$ cat src/rtl/branch_train_queue_pkg.sv
// Shared types and sizing for the branch training queue.
// Also carries the global address/depth defines used across the slice.
`ifndef ADDR_WIDTH
`define ADDR_WIDTH 32
`endif
`ifndef TRAIN_QUEUE_DEPTH
`define TRAIN_QUEUE_DEPTH 8
`endif

package branch_train_queue_pkg;

  localparam int ADDR_W   = `ADDR_WIDTH;
  localparam int TQ_DEPTH = `TRAIN_QUEUE_DEPTH;

  typedef struct packed {
    logic [ADDR_W-1:0] pc;
    logic              taken;
  } train_rec_t;

  localparam int REC_W = $bits(train_rec_t);

  function automatic logic [31:0] sat_inc32(
    input logic [31:0] v
  );
    return (&v) ? v : v + 32'd1;
  endfunction

  function automatic logic [15:0] sat_inc16(
    input logic [15:0] v
  );
    return (&v) ? v : v + 16'd1;
  endfunction

endpackage

$ cat src/rtl/train_fifo.sv
// Circular record buffer with wrapping pointers and occupancy count.
// A push while full is taken only when a pop frees the head slot.
module train_fifo #(
  parameter int W     = 33,
  parameter int DEPTH = 8,
  localparam int AW   = $clog2(DEPTH)
) (
  input  logic          clk,
  input  logic          rst,
  input  logic          push_i,
  input  logic          pop_i,
  input  logic [W-1:0]  wdata_i,
  output logic [W-1:0]  rdata_o,
  output logic          valid_o,
  output logic [AW:0]   count_o
);

  logic [W-1:0]  mem_q [DEPTH];
  logic [AW-1:0] wr_q, wr_d;
  logic [AW-1:0] rd_q, rd_d;
  logic [AW:0]   cnt_q, cnt_d;
  logic          full;
  logic          do_wr;
  logic          do_rd;

  assign full  = (cnt_q == (AW+1)'(DEPTH));
  assign do_rd = pop_i & (cnt_q != '0);
  assign do_wr = push_i & (~full | do_rd);

  always_comb begin
    wr_d  = wr_q;
    rd_d  = rd_q;
    cnt_d = cnt_q;
    if (do_wr) begin
      wr_d = wr_q + AW'(1);
    end
    if (do_rd) begin
      rd_d = rd_q + AW'(1);
    end
    unique case ({do_wr, do_rd})
      2'b10:   cnt_d = cnt_q + (AW+1)'(1);
      2'b01:   cnt_d = cnt_q - (AW+1)'(1);
      default: cnt_d = cnt_q;
    endcase
  end

  always_ff @(posedge clk) begin
    if (!rst) begin
      wr_q  <= '0;
      rd_q  <= '0;
      cnt_q <= '0;
    end else begin
      wr_q  <= wr_d;
      rd_q  <= rd_d;
      cnt_q <= cnt_d;
    end
  end

  always_ff @(posedge clk) begin
    if (rst && do_wr) begin
      mem_q[wr_q] <= wdata_i;
    end
  end

  // Empty reads as zero so stale storage never leaks after reset.
  assign valid_o = (cnt_q != '0);
  assign rdata_o = valid_o ? mem_q[rd_q] : '0;
  assign count_o = cnt_q;

endmodule

$ cat src/rtl/branch_train_queue.sv
// Buffers committed conditional branches for predictor training,
// and keeps saturating branch, mispredict and drop statistics.
module branch_train_queue
  import branch_train_queue_pkg::*;
#(
  parameter int DEPTH = TQ_DEPTH,
  localparam int AW   = $clog2(DEPTH)
) (
  input  logic              clk,
  input  logic              rst,
  input  logic              rdy,
  input  logic              commit_valid,
  input  logic              commit_is_branch,
  input  logic [ADDR_W-1:0] commit_pc,
  input  logic              commit_taken,
  input  logic              commit_pred_taken,
  output logic              train_enable,
  output logic              train_jump,
  output logic [ADDR_W-1:0] train_pc,
  input  logic              train_ready,
  output logic              queue_full,
  output logic [31:0]       branch_count,
  output logic [31:0]       mispredict_count,
  output logic [15:0]       drop_count
);

  logic        push_c;
  logic        pop_c;
  logic        drop_c;
  logic        misp_c;
  logic [AW:0] occ;
  train_rec_t  wrec;
  train_rec_t  head;
  logic [REC_W-1:0] head_raw;

  logic [31:0] br_q, br_d;
  logic [31:0] mp_q, mp_d;
  logic [15:0] dr_q, dr_d;

  assign push_c = rdy & commit_valid & commit_is_branch;
  assign pop_c  = rdy & train_enable & train_ready;
  assign misp_c = push_c & (commit_taken != commit_pred_taken);
  assign drop_c = push_c & queue_full & ~pop_c;

  assign wrec = '{pc: commit_pc, taken: commit_taken};

  train_fifo #(
    .W     (REC_W),
    .DEPTH (DEPTH)
  ) u_fifo (
    .clk     (clk),
    .rst     (rst),
    .push_i  (push_c),
    .pop_i   (pop_c),
    .wdata_i (wrec),
    .rdata_o (head_raw),
    .valid_o (train_enable),
    .count_o (occ)
  );

  assign head       = train_rec_t'(head_raw);
  assign train_pc   = head.pc;
  assign train_jump = head.taken;
  assign queue_full = (occ == (AW+1)'(DEPTH));

  always_comb begin
    br_d = br_q;
    mp_d = mp_q;
    dr_d = dr_q;
    if (push_c) begin
      br_d = sat_inc32(br_q);
    end
    if (misp_c) begin
      mp_d = sat_inc32(mp_q);
    end
    if (drop_c) begin
      dr_d = sat_inc16(dr_q);
    end
  end

  always_ff @(posedge clk) begin
    if (!rst) begin
      br_q <= '0;
      mp_q <= '0;
      dr_q <= '0;
    end else begin
      br_q <= br_d;
      mp_q <= mp_d;
      dr_q <= dr_d;
    end
  end

  assign branch_count     = br_q;
  assign mispredict_count = mp_q;
  assign drop_count       = dr_q;

endmodule

$ cat config.mk
export PLATFORM = asap7
export DESIGN_NAME = branch_train_queue
export DESIGN_NICKNAME = d
export VERILOG_FILES = /design/src/rtl/branch_train_queue_pkg.sv /design/src/rtl/train_fifo.sv /design/src/rtl/branch_train_queue.sv
export SDC_FILE = /design/constraint.sdc
export NUM_CORES = 1
export LEC_CHECK = 0
export BUFFER_PORTS_ARGS = -buffer_cell BUFx2_ASAP7_75t_R
export CORE_MARGIN = 1.2
export CORE_UTILIZATION = 30
export CORNER = TC
export DETAILED_ROUTE_END_ITERATION = 8
export SLEW_MARGIN = 20
export SYNTH_ARGS = -nofsm -noshare
export SYNTH_HDL_FRONTEND = slang
export SYNTH_SLANG_ARGS = --single-unit
export TNS_END_PERCENT = 10
$ cat constraint.sdc
# times in ps, capacitances in fF
create_clock -name clk -period 750 [get_ports clk]
set_input_delay 75 -clock clk [delete_from_list [all_inputs] [get_ports clk]]
set_output_delay 75 -clock clk [all_outputs]
set_load 5 [all_outputs]
$ cat asap7_excerpts/config.mk
# Some lines of asap7/config.mk
# A value set with ?= is a default, which the design's own settings replace.
export DONT_USE_CELLS          = *x1p*_ASAP7* *xp*_ASAP7*
export DONT_USE_CELLS          += SDF* ICG*
export MIN_ROUTING_LAYER       ?= M2
export MIN_CLK_ROUTING_LAYER   ?= M4
export MAX_ROUTING_LAYER       ?= M7
$ cat asap7_excerpts/tech.lef
# Some lines of asap7/lef/asap7_tech_1x_201209.lef
LAYER M2
  TYPE ROUTING ;
  DIRECTION HORIZONTAL ;
  WIDTH 0.018 ;
  PITCH 0.045 0.036 ;
END M2
LAYER M3
  TYPE ROUTING ;
  DIRECTION VERTICAL ;
  PITCH 0.036 ;
  WIDTH 0.018 ;
END M3
LAYER M4
  TYPE ROUTING ;
  DIRECTION HORIZONTAL ;
  PITCH 0.048 ;
  WIDTH 0.024 ;
END M4
LAYER M5
  TYPE ROUTING ;
  DIRECTION VERTICAL ;
  PITCH 0.048 ;
  WIDTH 0.024 ;
END M5
LAYER M6
  TYPE ROUTING ;
  DIRECTION HORIZONTAL ;
  PITCH 0.064 ;
  WIDTH 0.032 ;
END M6
LAYER M7
  TYPE ROUTING ;
  DIRECTION VERTICAL ;
  PITCH 0.064 ;
  WIDTH 0.032 ;
  TYPE ROUTING ;
  DIRECTION VERTICAL ;
END M7
# Some lines of asap7/lef/asap7sc7p5t_28_R_1x_220121a.lef
SITE asap7sc7p5t
  CLASS CORE ;
  SIZE 0.054 BY 0.270 ;
END asap7sc7p5t
$ cat asap7_excerpts/setRC.tcl
# Some lines of asap7/setRC.tcl
# Resistance in kohm and capacitance in fF, per um of wire. Final timing uses extracted values instead.
set_layer_rc -layer M2 -resistance 4.62311E-02 -capacitance 1.84542E-01
set_layer_rc -layer M3 -resistance 3.63251E-02 -capacitance 1.53955E-01
set_layer_rc -layer M4 -resistance 2.03083E-02 -capacitance 1.89434E-01
set_layer_rc -layer M5 -resistance 1.93005E-02 -capacitance 1.71593E-01
set_layer_rc -layer M6 -resistance 1.18619E-02 -capacitance 1.76146E-01
set_layer_rc -layer M7 -resistance 1.25311E-02 -capacitance 1.47030E-01
set_wire_rc -signal -resistance 3.23151E-02 -capacitance 1.73323E-01
set_wire_rc -clock -resistance 5.13971E-02 -capacitance 1.44549E-01
$ cat asap7_excerpts/cells.lib
/* Excerpt of the cell library that the flow read, with its values unchanged. Cells: for some kinds
   of gate, the type with the most total area after synthesis (run 1). Some cells of the worst setup
   path after synthesis (run 1) are included. Some of that path's arcs have their delay table, with
   only the index points near the path's slews and loads. Units and nominal conditions, the same in
   each file, are given once. Everything else is left out. */
/* asap7/lib/NLDM/asap7sc7p5t_AO_RVT_TT_nldm_211120.lib.gz */
library (asap7sc7p5t_AO_RVT_TT_nldm_211120) {
  delay_model : table_lookup;
  capacitive_load_unit (1,ff);
  leakage_power_unit : "1pW";
  time_unit : "1ps";
  voltage_unit : "1V";
  nom_temperature : 25;
  nom_voltage : 0.7;
  operating_conditions (PVT_0P7V_25C) {
    process : 1;
    temperature : 25;
    voltage : 0.7;
  }
  lu_table_template (delay_template_7x7_x1) {
    variable_1 : input_net_transition;
    variable_2 : total_output_net_capacitance;
  }
  cell (AO21x1_ASAP7_75t_R) {
    area : 0.08748;
    leakage_power () {
      value : 121.333;
    }
    pin (Y) {
      direction : output;
      function : "(A1 * A2) + (B)";
    }
    pin (A1) {
      direction : input;
      capacitance : 0.556025;
    }
    pin (A2) {
      direction : input;
      capacitance : 0.57002;
    }
    pin (B) {
      direction : input;
      capacitance : 0.570737;
    }
  }
  cell (AOI21x1_ASAP7_75t_R) {
    area : 0.11664;
    pin (Y) {
      direction : output;
      function : "(!A1 * !B) + (!A2 * !B)";
      timing () {
        related_pin : "A2";
        timing_sense : negative_unate;
        timing_type : combinational;
        cell_rise (delay_template_7x7_x1) {
          index_1 ("10, 20");
          index_2 ("0.36, 0.72");
          values ( \
            "10.205, 11.6247", \
            "12.4691, 14.1163" \
          );
        }
      }
    }
    pin (A1) {
      direction : input;
      capacitance : 1.11252;
    }
    pin (A2) {
      direction : input;
      capacitance : 0.963289;
    }
    pin (B) {
      direction : input;
      capacitance : 1.13437;
    }
  }
}
/* asap7/lib/NLDM/asap7sc7p5t_INVBUF_RVT_TT_nldm_220122.lib.gz */
library (asap7sc7p5t_INVBUF_RVT_TT_nldm_211120) {
  lu_table_template (delay_template_7x7_x1) {
    variable_1 : input_net_transition;
    variable_2 : total_output_net_capacitance;
  }
  cell (BUFx6f_ASAP7_75t_R) {
    area : 0.1458;
    pin (Y) {
      direction : output;
      function : "A";
      timing () {
        related_pin : "A";
        timing_sense : positive_unate;
        timing_type : combinational;
        cell_fall (delay_template_7x7_x1) {
          index_1 ("10, 20, 40");
          index_2 ("5.76, 11.52");
          values ( \
            "19.9362, 23.7036", \
            "23.4789, 27.2467", \
            "29.6023, 33.501" \
          );
        }
      }
    }
    pin (A) {
      direction : input;
      capacitance : 1.20287;
    }
  }
}
/* asap7/lib/NLDM/asap7sc7p5t_OA_RVT_TT_nldm_211120.lib.gz */
library (asap7sc7p5t_OA_RVT_TT_nldm_211120) {
  cell (OA211x2_ASAP7_75t_R) {
    area : 0.11664;
    leakage_power () {
      value : 158.446;
    }
    pin (Y) {
      direction : output;
      function : "(A1 * B * C) + (A2 * B * C)";
    }
    pin (A1) {
      direction : input;
      capacitance : 0.488092;
    }
    pin (A2) {
      direction : input;
      capacitance : 0.516908;
    }
    pin (B) {
      direction : input;
      capacitance : 0.393812;
    }
    pin (C) {
      direction : input;
      capacitance : 0.404454;
    }
  }
}
/* asap7/lib/NLDM/asap7sc7p5t_SEQ_RVT_TT_nldm_220123.lib */
library (asap7sc7p5t_SEQ_RVT_TT_nldm_220123) {
  lu_table_template (delay_template_7x7) {
    variable_1 : input_net_transition;
    variable_2 : total_output_net_capacitance;
  }
  cell (DFFHQNx1_ASAP7_75t_R) {
    area : 0.2916;
    leakage_power () {
      value : 229.737;
    }
    pin (QN) {
      direction : output;
      function : "IQN";
      timing () {
        related_pin : "CLK";
        timing_sense : non_unate;
        timing_type : rising_edge;
        cell_fall (delay_template_7x7) {
          index_1 ("5, 10, 20");
          index_2 ("0.72, 1.44, 2.88");
          values ( \
            "45.3965, 50.6291, 58.9449", \
            "47.1353, 52.3665, 60.6831", \
            "50.4067, 55.6394, 63.9543" \
          );
        }
      }
    }
    pin (CLK) {
      direction : input;
      capacitance : 0.474736;
    }
    pin (D) {
      direction : input;
      capacitance : 0.558822;
    }
    ff (IQN,IQNN) {
      clocked_on : "CLK";
      next_state : "!D";
    }
  }
}
/* asap7/lib/NLDM/asap7sc7p5t_SIMPLE_RVT_TT_nldm_211120.lib.gz */
library (asap7sc7p5t_SIMPLE_RVT_TT_nldm_211120) {
  lu_table_template (delay_template_7x7_x1) {
    variable_1 : input_net_transition;
    variable_2 : total_output_net_capacitance;
  }
  cell (NAND2x1_ASAP7_75t_R) {
    area : 0.08748;
    leakage_power () {
      value : 91.2355;
    }
    pin (Y) {
      direction : output;
      function : "(!A) + (!B)";
    }
    pin (A) {
      direction : input;
      capacitance : 0.990183;
    }
    pin (B) {
      direction : input;
      capacitance : 0.990331;
    }
  }
  cell (NOR2x1_ASAP7_75t_R) {
    area : 0.08748;
    leakage_power () {
      value : 82.0628;
    }
    pin (Y) {
      direction : output;
      function : "(!A * !B)";
    }
    pin (A) {
      direction : input;
      capacitance : 1.00136;
    }
    pin (B) {
      direction : input;
      capacitance : 1.01718;
    }
  }
  cell (OR4x1_ASAP7_75t_R) {
    area : 0.10206;
    pin (Y) {
      direction : output;
      function : "(A) + (B) + (C) + (D)";
      timing () {
        related_pin : "B";
        timing_sense : positive_unate;
        timing_type : combinational;
        cell_fall (delay_template_7x7_x1) {
          index_1 ("5, 10, 20, 40");
          index_2 ("1.44, 2.88");
          values ( \
            "38.4063, 45.0185", \
            "39.434, 46.0291", \
            "41.6042, 48.1986", \
            "46.2311, 52.866" \
          );
        }
      }
      timing () {
        related_pin : "C";
        timing_sense : positive_unate;
        timing_type : combinational;
        cell_fall (delay_template_7x7_x1) {
          index_1 ("20, 40");
          index_2 ("1.44, 2.88");
          values ( \
            "43.1296, 49.7185", \
            "46.9748, 53.553" \
          );
        }
      }
    }
    pin (A) {
      direction : input;
      capacitance : 0.596175;
    }
    pin (B) {
      direction : input;
      capacitance : 0.551855;
    }
    pin (C) {
      direction : input;
      capacitance : 0.547777;
    }
    pin (D) {
      direction : input;
      capacitance : 0.567232;
    }
  }
  cell (OR5x1_ASAP7_75t_R) {
    area : 0.11664;
    pin (Y) {
      direction : output;
      function : "(A) + (B) + (C) + (D) + (E)";
      timing () {
        related_pin : "E";
        timing_sense : positive_unate;
        timing_type : combinational;
        cell_fall (delay_template_7x7_x1) {
          index_1 ("20, 40");
          index_2 ("0.72, 1.44");
          values ( \
            "48.4148, 52.9409", \
            "51.6454, 56.1852" \
          );
        }
      }
    }
    pin (A) {
      direction : input;
      capacitance : 0.516661;
    }
    pin (B) {
      direction : input;
      capacitance : 0.469667;
    }
    pin (C) {
      direction : input;
      capacitance : 0.468006;
    }
    pin (D) {
      direction : input;
      capacitance : 0.468636;
    }
    pin (E) {
      direction : input;
      capacitance : 0.505944;
    }
  }
}
Cells and area after synthesis (run 1), for the excerpt's cell types --
Cells by type:
- DFFHQNx1 | count 357, total area 104.101 µm²
- NOR2x1 | count 275, total area 24.057 µm²
- AO21x1 | count 271, total area 23.707 µm²
- OA211x2 | count 144, total area 16.796 µm²
- NAND2x1 | count 150, total area 13.122 µm²
- OR4x1 | count 28, total area 2.858 µm²
- AOI21x1 | count 12, total area 1.400 µm²
- OR5x1 | count 9, total area 1.050 µm²
- BUFx6f | count 1, total area 0.146 µm²
- other types (19) | count 684, total area 53.479 µm²
- all cells | count 1931, total area 240.716 µm²

Cell delays on the worst setup path before layout (run 1) --
No wires, ideal clock.
Start of the path: path kind register -> register, launch clock arrival 0.0 ps
Arc by arc:
- DFFHQNx1 | pins CLK to QN, transitions rise to fall, input slew 0.0 ps, output load 1.00 fF, cell delay 45.7 ps
- BUFx4f | pins A to Y, transitions fall to fall, input slew 21.2 ps, output load 5.11 fF, cell delay 25.6 ps
- OR3x1 | pins A to Y, transitions fall to fall, input slew 13.4 ps, output load 2.35 fF, cell delay 35.1 ps
- OR3x1 | pins B to Y, transitions fall to fall, input slew 23.0 ps, output load 1.20 fF, cell delay 34.1 ps
- BUFx6f | pins A to Y, transitions fall to fall, input slew 15.6 ps, output load 5.96 fF, cell delay 22.0 ps
- OR4x1 | pins B to Y, transitions fall to fall, input slew 11.5 ps, output load 2.19 fF, cell delay 43.2 ps
- OR4x1 | pins C to Y, transitions fall to fall, input slew 24.4 ps, output load 1.88 fF, cell delay 46.0 ps
- OR5x1 | pins E to Y, transitions fall to fall, input slew 22.4 ps, output load 0.96 fF, cell delay 50.3 ps
- AOI21x1 | pins A2 to Y, transitions fall to rise, input slew 18.3 ps, output load 0.56 fF, cell delay 13.0 ps
End of the path: data arrival time 315.0 ps, data required time 730.6 ps, setup slack 415.6 ps

==> impl_metrics.ini, run 1 <==
[power]
power.static_leakage_nw = 248
cellPowerDensity_nw_per_um2 = 5310
irDropWorstVdd_mv = 2.09
post-layout-total-power_mw = 1.39

[logic_synthesis]
ys_ff_latch = 357
syn_nets = 1972
synth_cell_type_count = 28
postSynth.asyncResetShare_pct = 0
synthDominantCellAreaShare_pct = 43.2
post_synth.cell_area_avg_sq_um = 0.125
synth_top_cell_by_area = DFFHQNx1
largest_cells_by_area_after_synthesis = DFFHQNx1 (43%), NOR2x1 (10%), AO21x1 (9.8%), OA211x2 (7.0%), NAND2x1 (5.5%)
netlist_area_sq_um = 241
seq_total_area_yosys_pct = 43.2
syn-instance-count = 1931
yosys_warnings = 1
synth_flop_cell = DFFHQNx1

[worst_setup_path]
worst_setup_path_start_kind = register
critPathMaxFanout = 85
critPathKind = register to output port
worst-endpoint-arrival_ps = 563
critical_path_end_type = output port
worstPathRequired_ps = 675

[global_routing]
grt_pass1_wl_um = 7950
largest_net_degree_at_the_start_of_global_routing = 165
first_global_vias = 14994
globalRouteTotalUtil_pct = 6.43
globalRoute.totalOverflow = 0

[routing]
detailed_route_wire_length_per_cell_um = 2.26
m4_wirelength_um = 368
post_drt_via_cell_ratio = 6.97
dr.max_layer_used = M5
routed-wl-m3_um = 2460
route.layer.m2.wl_um = 2210
ant_nets = 0
route.detailed.drc = 0
drtIter0Drc = 328
drt_wl_total_um = 5150
detail_route.first_pass.iterations = 4
vias = 15897

[clocking]
cts-buffers-inserted = 21
worst_setup_hold_path_clk_slew_ps = 18
clk_path_buf_depth = 3
post_cts_setup_repair_bufs = 0
ctsHoldBuffers = 0
clk_root_buffer_cell = BUFx8
ctsResizeCount = 0
deepest_level_of_the_cts_h_tree = 1
cts_tree = done
clk-insertion-delay-late_ps = 94
tritoncts_num_sinks = 357

[sta]
fin_ws_ps = 112
period_share_pct = 85.1
final-setup-viol-count = 0
setup_repair_after_global_routing_missed_its_margin = no
totalNegativeSetupSlack_ps = 0
period_minus_ws_final_ps = 638
timing_hold_violations_final = 0
drv_slew = 0
max-slew-margin-rel_pct = 6.95
clock-skew-final_ps = 10.9
fmax_mhz = 1570
worstMarginPinSlew_ps = 298

[final_layout]
drive_gt1_share_pct = 22.8
num-nets-final = 2046
num_antenna_cells = 0
most-common-layout-cells = DFFHQNx1 (355), NOR2x1 (275), AO21x1 (271), INVx1 (224), BUFx2 (155)
layout-area-overhead-vs-synth_pct = 9.19
mostFrequentLayoutCell = DFFHQNx1
postLayoutCoreUtil_pct = 33.1

[die]
fp.dieArea_sq_um = 944
initial_core_util_pct = 30.4
die_width_um = 30.7
core_area_sq_um = 793
die_height_um = 30.7
io_pins = 155
num_rows = 104

[place]
place_hpwl_um = 3320
post_place_worst_slack_ps = 278
port-buffer-count = 154
gp_congestion = 0.537

[status]
outcome = finished clean

[hold_path]
timing.hold.worst.class = input pin to register

[run]
drv_cap = 0
[final timing paths]
| check | from | endpoint | slack (ps) | cells past startpoint |
|---|---|---|---|---|
| worst min-delay path | commit_pc[9] | u_fifo.mem_q[2][10] | 14 | 2 |
| worst max register to register | u_fifo.count_o[0] | u_fifo.mem_q[5][1] | 324 | 7 |
| worst min register to register | mispredict_count[31] | mispredict_count[31] | 58 | 1 |
| worst max-delay path | register | train_pc[12] | 112 | 7 |
[critical path, stage by stage, from the launching register on]
cell	delay, ps
DFFHQNx3	73
BUFx10	29
BUFx24	27
BUFx24	74
OA211x2	68
OR3x1	33
AND3x1	19
BUFx2	28
[logic make-up after synthesis]
kind of cell | share of synthesized area, %
and+or+nand+nor | 27.1
DFF | 43.2
AOI/OAI and AO/OA | 19.1
xor gates and xnor gates | 2.40
adders and majority gates | 0.0848
buffers and inverters | 8.10
[per-layer routing]
layer	up-vias	track usage (%)
M7	-	0
M3	604	13.2
M5	0	0.985
M6	0	0
M2	8673	15.3
M1	6507	-
M4	113	1.57
[Yosys cell counts, drive strengths merged (12+ instances only)]
cell / number
DFFHQN: 357
NOR2: 275
AO21: 271
INV: 225
NAND2: 150
OA211: 144
BUF: 129
OR3: 102
AND3: 79
AND2: 39
XNOR2: 33
OR4: 28
OAI21: 27
OR2: 15
AOI21: 12
[area by class of cell]
type                            instances  area [sq um]
Clock buffer                           28          7.98
Clock inverter                          9          1.30
Fill cell                            3565           530
Inverter                              225          9.86
Multi-Input combinational cell       1220           117
Sequential cell                       357           104
Tap cell                              261          7.61
Timing Repair Buffer                  180          14.8
[per-stage QoR]
step           hold WS (ps)  instance area (sq um)  instances
3_3_place_gp           56.6                    253       2241
3_5_place_dp           57.7                    253       2241
2_1_floorplan          54.5                    241       1931
6_report               13.8                    263       2280
5_1_grt                8.44                    263       2280
4_1_cts                8.17                    262       2278
[power breakdown]
group          switching [mW]  internal, mW  total (mW)  leakage [nW]
clock                   0.210         0.232       0.442          13.5
combinational           0.153         0.140       0.293           157
sequential             0.0309         0.628       0.659          77.7
total                   0.394          1.00        1.39           248
[sequential cells by signal, summed over array words and instances, names as in the netlist, named ones only]
name / cells
u_fifo.mem_q: 264
branch_count: 32
mispredict_count: 32
drop_count: 16
u_fifo.count_o: 4
u_fifo.rd_q: 3
u_fifo.wr_q: 3
Power figures use the tool's default switching activity.
==> run 2: changes to the inputs <==
--- a/config.mk
+++ b/config.mk
@@ -6,10 +6,14 @@
 export NUM_CORES = 1
 export LEC_CHECK = 0
 export BUFFER_PORTS_ARGS = -buffer_cell BUFx2_ASAP7_75t_R
+export CELL_PAD_IN_SITES_DETAIL_PLACEMENT = 1
+export CELL_PAD_IN_SITES_GLOBAL_PLACEMENT = 2
 export CORE_MARGIN = 1.2
 export CORE_UTILIZATION = 30
 export CORNER = TC
 export DETAILED_ROUTE_END_ITERATION = 8
+export GPL_TIMING_DRIVEN = 0
+export PLACE_DENSITY_LB_ADDON = 0.1
 export SLEW_MARGIN = 20
 export SYNTH_ARGS = -nofsm -noshare
 export SYNTH_HDL_FRONTEND = slang
==> impl_metrics.ini, run 2 (synthesis results as in run 1) <==
[status]
outcome = finished clean

[clocking]
worst_setup_hold_path_clk_slew_ps = 16
clk_path_buf_depth = 3
clk-insertion-delay-late_ps = 95
post_cts_setup_repair_bufs = 0
cts_tree = done
clk_root_buffer_cell = BUFx8
ctsHoldBuffers = 0
ctsResizeCount = 0
cts-buffers-inserted = 23
tritoncts_num_sinks = 357
deepest_level_of_the_cts_h_tree = 1

[routing]
vias = 17295
drtIter0Drc = 278
ant_nets = 0
post_drt_via_cell_ratio = 7.25
drt_wl_total_um = 6730
detail_route.first_pass.iterations = 4
route.detailed.drc = 0
routed-wl-m3_um = 3200
route.layer.m2.wl_um = 3010
detailed_route_wire_length_per_cell_um = 2.82
m4_wirelength_um = 396

[final_layout]
largest_register_ff_count = 264
most-common-layout-cells = DFFHQNx1 (357), NOR2x1 (275), AO21x1 (271), BUFx2 (270), INVx1 (225)
registers.top_by_ff_count = u_fifo.mem_q
num-nets-final = 2150
num_antenna_cells = 0
mostFrequentLayoutCell = DFFHQNx1
layout-area-overhead-vs-synth_pct = 12.1
fillCellCount = 4593
drive_gt1_share_pct = 26.5

[sta]
max-slew-margin-rel_pct = 53.2
final-setup-viol-count = 0
fmax_mhz = 2120
worstMarginPinSlew_ps = 150
drv_slew = 0
fin_ws_ps = 279
period_share_pct = 62.8
timing_hold_violations_final = 0
setup_repair_after_global_routing_missed_its_margin = no
period_minus_ws_final_ps = 471
totalNegativeSetupSlack_ps = 0
clock-skew-final_ps = 9.78

[power]
post-layout-total-power_mw = 1.46
irDropWorstVdd_mv = 3.09
cellPowerDensity_nw_per_um2 = 5410
power.static_leakage_nw = 257

[die]
die_width_um = 30.7
num_rows = 104
initial_core_util_pct = 30.4
fp.dieArea_sq_um = 944
die_height_um = 30.7
io_pins = 155
core_area_sq_um = 793

[hold_path]
timing.hold.worst.class = input pin to register

[worst_setup_path]
worstPathRequired_ps = 675
worst_path_largest_cell_delay_ps = 71
timing.critical_path.cells = INVx1 -> BUFx2 -> BUFx2 -> OA211x2 -> OR3x1 -> AND3x1 -> BUFx2
critPathKind = register to output port
worst-endpoint-arrival_ps = 396
worst_setup_path_start_kind = register
critical_path_end_type = output port
timing.critical_path.slowest_stage_cell = DFFHQNx1
critPathMaxFanout = 10
cpMostUsedCell = BUFx2

[place]
place_hpwl_um = 4790
post_place_worst_slack_ps = 347
gp_congestion = 0.539
port-buffer-count = 153

[global_routing]
first_global_vias = 16289
globalRouteTotalUtil_pct = 8.41
globalRoute.totalOverflow = 0
largest_net_degree_at_the_start_of_global_routing = 23
grt_pass1_wl_um = 9780

[run]
drv_cap = 0
## run 2: power by group
part           total [mW]  switching (mW)  internal (mW)  leakage, nW
registers           0.660          0.0308          0.629         77.5
logic               0.308           0.167          0.142          164
clock network       0.491           0.220          0.271         15.7
## run 2: final timing paths
path	end	startpoint	cells past startpoint	slack (ps)
setup / recovery	train_jump	register	7	279
setup reg to reg	u_fifo.mem_q[0][18]	u_fifo.count_o[0]	8	360
hold reg to reg	branch_count[31]	branch_count[31]	1	57
hold / removal	u_fifo.mem_q[5][26]	commit_pc[25]	2	12
## run 2: metrics by stage
step | hold WS, ps | std cells | utilization (%) | instance area, sq um
after floorplan | 54.5 | 1931 | - | 241
after global placement | 56.6 | 2345 | 32.7 | 259
after detailed placement | 57.4 | 2345 | 32.7 | 259
after CTS | 5.02 | 2386 | 34.0 | 270
after global routing | 6.05 | 2386 | 34.0 | 270
final | 12.4 | 2386 | 34.0 | 270
## run 2: layout make-up
class	instances	area (sq um)	share of cell area [%]
clock inverters	10	1.11	0.411
inverters	225	9.84	3.65
repair buffers	153	11.2	4.13
multi-input cells	1220	117	43.4
well taps	261	7.61	2.82
clock buffers	31	9.27	3.44
plain buffers	129	9.67	3.58
flip-flops and latches	357	104	38.6
## run 2: routing by layer
metal	GRT usage, %	share of wire [%]
M2	20.6	45
M7	0	0
M5	1.20	1.9
M6	0	0
M4	1.93	5.9
M3	17.0	48
## run 2: worst max-delay path, delay by kind of cell (launching register included)
kind / cells / cell delay [ps]
DFF: 1 / 71
and+or+nand+nor: 2 / 53
buffers and inverters: 4 / 131
AOI/OAI and AO/OA: 1 / 42
==> run 3: changes to the inputs <==
==> constraint.sdc (replaced) <==
# times in ps, capacitances in fF
create_clock -name clk -period 440 [get_ports clk]
set_input_delay 44 -clock clk [delete_from_list [all_inputs] [get_ports clk]]
set_output_delay 44 -clock clk [all_outputs]
set_load 5 [all_outputs]
==> impl_metrics.ini, run 3 (synthesis results as in run 1) <==
[status]
outcome = finished clean

[place]
gp_congestion = 0.539
placement.cell_area_sq_um = 259
port-buffer-count = 153
post_place_worst_slack_ps = 61.4
place_hpwl_um = 4790

[die]
fp.dieArea_sq_um = 944
core_area_sq_um = 793
io_pins = 155
die_height_um = 30.7
initial_core_util_pct = 30.4
num_rows = 104
die_width_um = 30.7

[power]
power.share.clock_pct = 33.4
power.static_leakage_nw = 265
cellPowerDensity_nw_per_um2 = 9070
irDropWorstVdd_mv = 5.29
post-layout-total-power_mw = 2.51
power.switching_fraction_pct = 28.6
netSwitchingPower_mw = 0.718
comb_power_share_pct = 21.6
power.internal_mw = 1.79
share_seq_of_total_power_pct = 44.9

[worst_setup_path]
worst_setup_path_start_kind = register
r2r.worst_path.cells = 8
worst_path_largest_cell_delay_ps = 61
r2r-start = u_fifo.count_o[0]
r2r_slack_ps = 50
critPathKind = register to output port
timing.critical_path.cells = BUFx2 -> BUFx3 -> NAND2x1 -> OA211x2 -> OR3x1 -> AND3x1 -> BUFx2
critPathMaxFanout = 10
timing.critical_path.slowest_stage_cell = DFFHQNx1
critical_path_end_type = output port
cpMostUsedCell = BUFx2
worst-endpoint-arrival_ps = 379
worstPathRequired_ps = 396

[routing]
route.detailed.drc = 0
route.layer.m2.wl_um = 3090
drtIter0Drc = 317
post_drt_via_cell_ratio = 7.14
m4_wirelength_um = 375
routed-wl-m3_um = 3270
vias = 17629
drt_wl_total_um = 6860
ant_nets = 0
detailed_route_wire_length_per_cell_um = 2.78
detail_route.first_pass.iterations = 4

[clocking]
tritoncts_num_sinks = 357
clk_path_buf_depth = 3
deepest_level_of_the_cts_h_tree = 1
clk-insertion-delay-late_ps = 95
clk_root_buffer_cell = BUFx8
cts_tree = done
worst_setup_hold_path_clk_slew_ps = 17
cts-buffers-inserted = 23

[run]
drv_cap = 0

[final_layout]
num_antenna_cells = 0
largest_register_ff_count = 264
mostFrequentLayoutCell = DFFHQNx1
fin_area_sq_um = 276
drive_gt1_share_pct = 29.3
registers.top_by_ff_count = u_fifo.mem_q
most-common-layout-cells = DFFHQNx1 (357), BUFx2 (333), NOR2x1 (275), AO21x1 (271), INVx1 (225)
layout-area-overhead-vs-synth_pct = 14.8
postLayoutCoreUtil_pct = 34.8
num-nets-final = 2233

[sta]
fmax_mhz = 2360
totalNegativeSetupSlack_ps = 0
setup_repair_after_global_routing_missed_its_margin = no
worstMarginPinSlew_ps = 151
clock-skew-final_ps = 9.37
max-slew-margin-rel_pct = 52.9
timing_hold_violations_final = 0
drv_slew = 0
period_minus_ws_final_ps = 423
fin_ws_ps = 16.6
period_share_pct = 96.2
final-setup-viol-count = 0

[hold_path]
timing.hold.worst.class = input pin to register
min_path_cells = 3
worst_hold_startpoint = commit_pc[3]

[global_routing]
globalRoute.totalOverflow = 0
largest_net_degree_at_the_start_of_global_routing = 23
grt_pass1_wl_um = 9990
globalRouteTotalUtil_pct = 8.60
first_global_vias = 16735
==> run 3: cell count changes in the layout (fill, tap and decap cells not counted) <==
cell    previous run  this run
BUFx2            270       333
BUFx4f             1         4
BUFx3             10        27
==> run 3: path summary, 6_finish.rpt <==
path	endpoint
setup / recovery	train_pc[4]
hold / removal	u_fifo.mem_q[0][4]
setup reg to reg	u_fifo.mem_q[0][18]
hold reg to reg	branch_count[31]
==> run 3: layout make-up <==
cell class / count / area (sq um)
Multi-Input combinational cell: 1220 / 117
Inverter: 225 / 9.84
Fill cell: 4660 / 517
Clock inverter: 10 / 1.11
Timing Repair Buffer: 236 / 17.2
Buffer: 129 / 10.0
Clock buffer: 31 / 9.27
Sequential cell: 357 / 104
Tap cell: 261 / 7.61
==> run 3: repair_timing <==
action                                  CTS  global route
endpoints found under the setup margin   32            32
gates resized for setup                   5            17
gates cloned                              0             0
hold buffers                             80             2
endpoints found under the hold margin   264             6
setup buffers                             1             0
==> run 3: critical path, delay by kind of cell, from the launching register on <==
family,cells,cell delay (ps)
AO/OA/AOI/OAI,1,38
buffers and inverters,3,113
flip-flops,1,61
AND/OR/NAND/NOR,3,66
==> run 3: layer usage <==
| layer | global-route usage, % | vias to the layer above | share of wire, % |
|---|---|---|---|
| M1 | - | 6883 | - |
| M2 | 21.2 | 9951 | 45 |
| M3 | 17.4 | 655 | 48 |
| M4 | 1.84 | 140 | 5.5 |
| M5 | 1.15 | 0 | 1.8 |
| M6 | 0 | 0 | 0 |
| M7 | 0 | - | 0 |
==> run 3: power groups by stage <==
stage          clock network [mW]  logic [mW]  registers, mW
2_1_floorplan                   0       0.406           1.15
5_1_grt                     0.883       0.571           1.13
4_1_cts                     0.854       0.547           1.13
3_5_place_dp                    0       0.532           1.16
3_3_place_gp                    0       0.530           1.16
6_report                    0.838       0.542           1.13
==> run 3: stage by stage <==
stage	hold slack, ps	std cells
after global placement	56.6	2345
after floorplan	52.2	1931
after detailed placement	57.4	2345
after CTS	0.00303	2467
final	5.36	2469
after global routing	1.02	2469
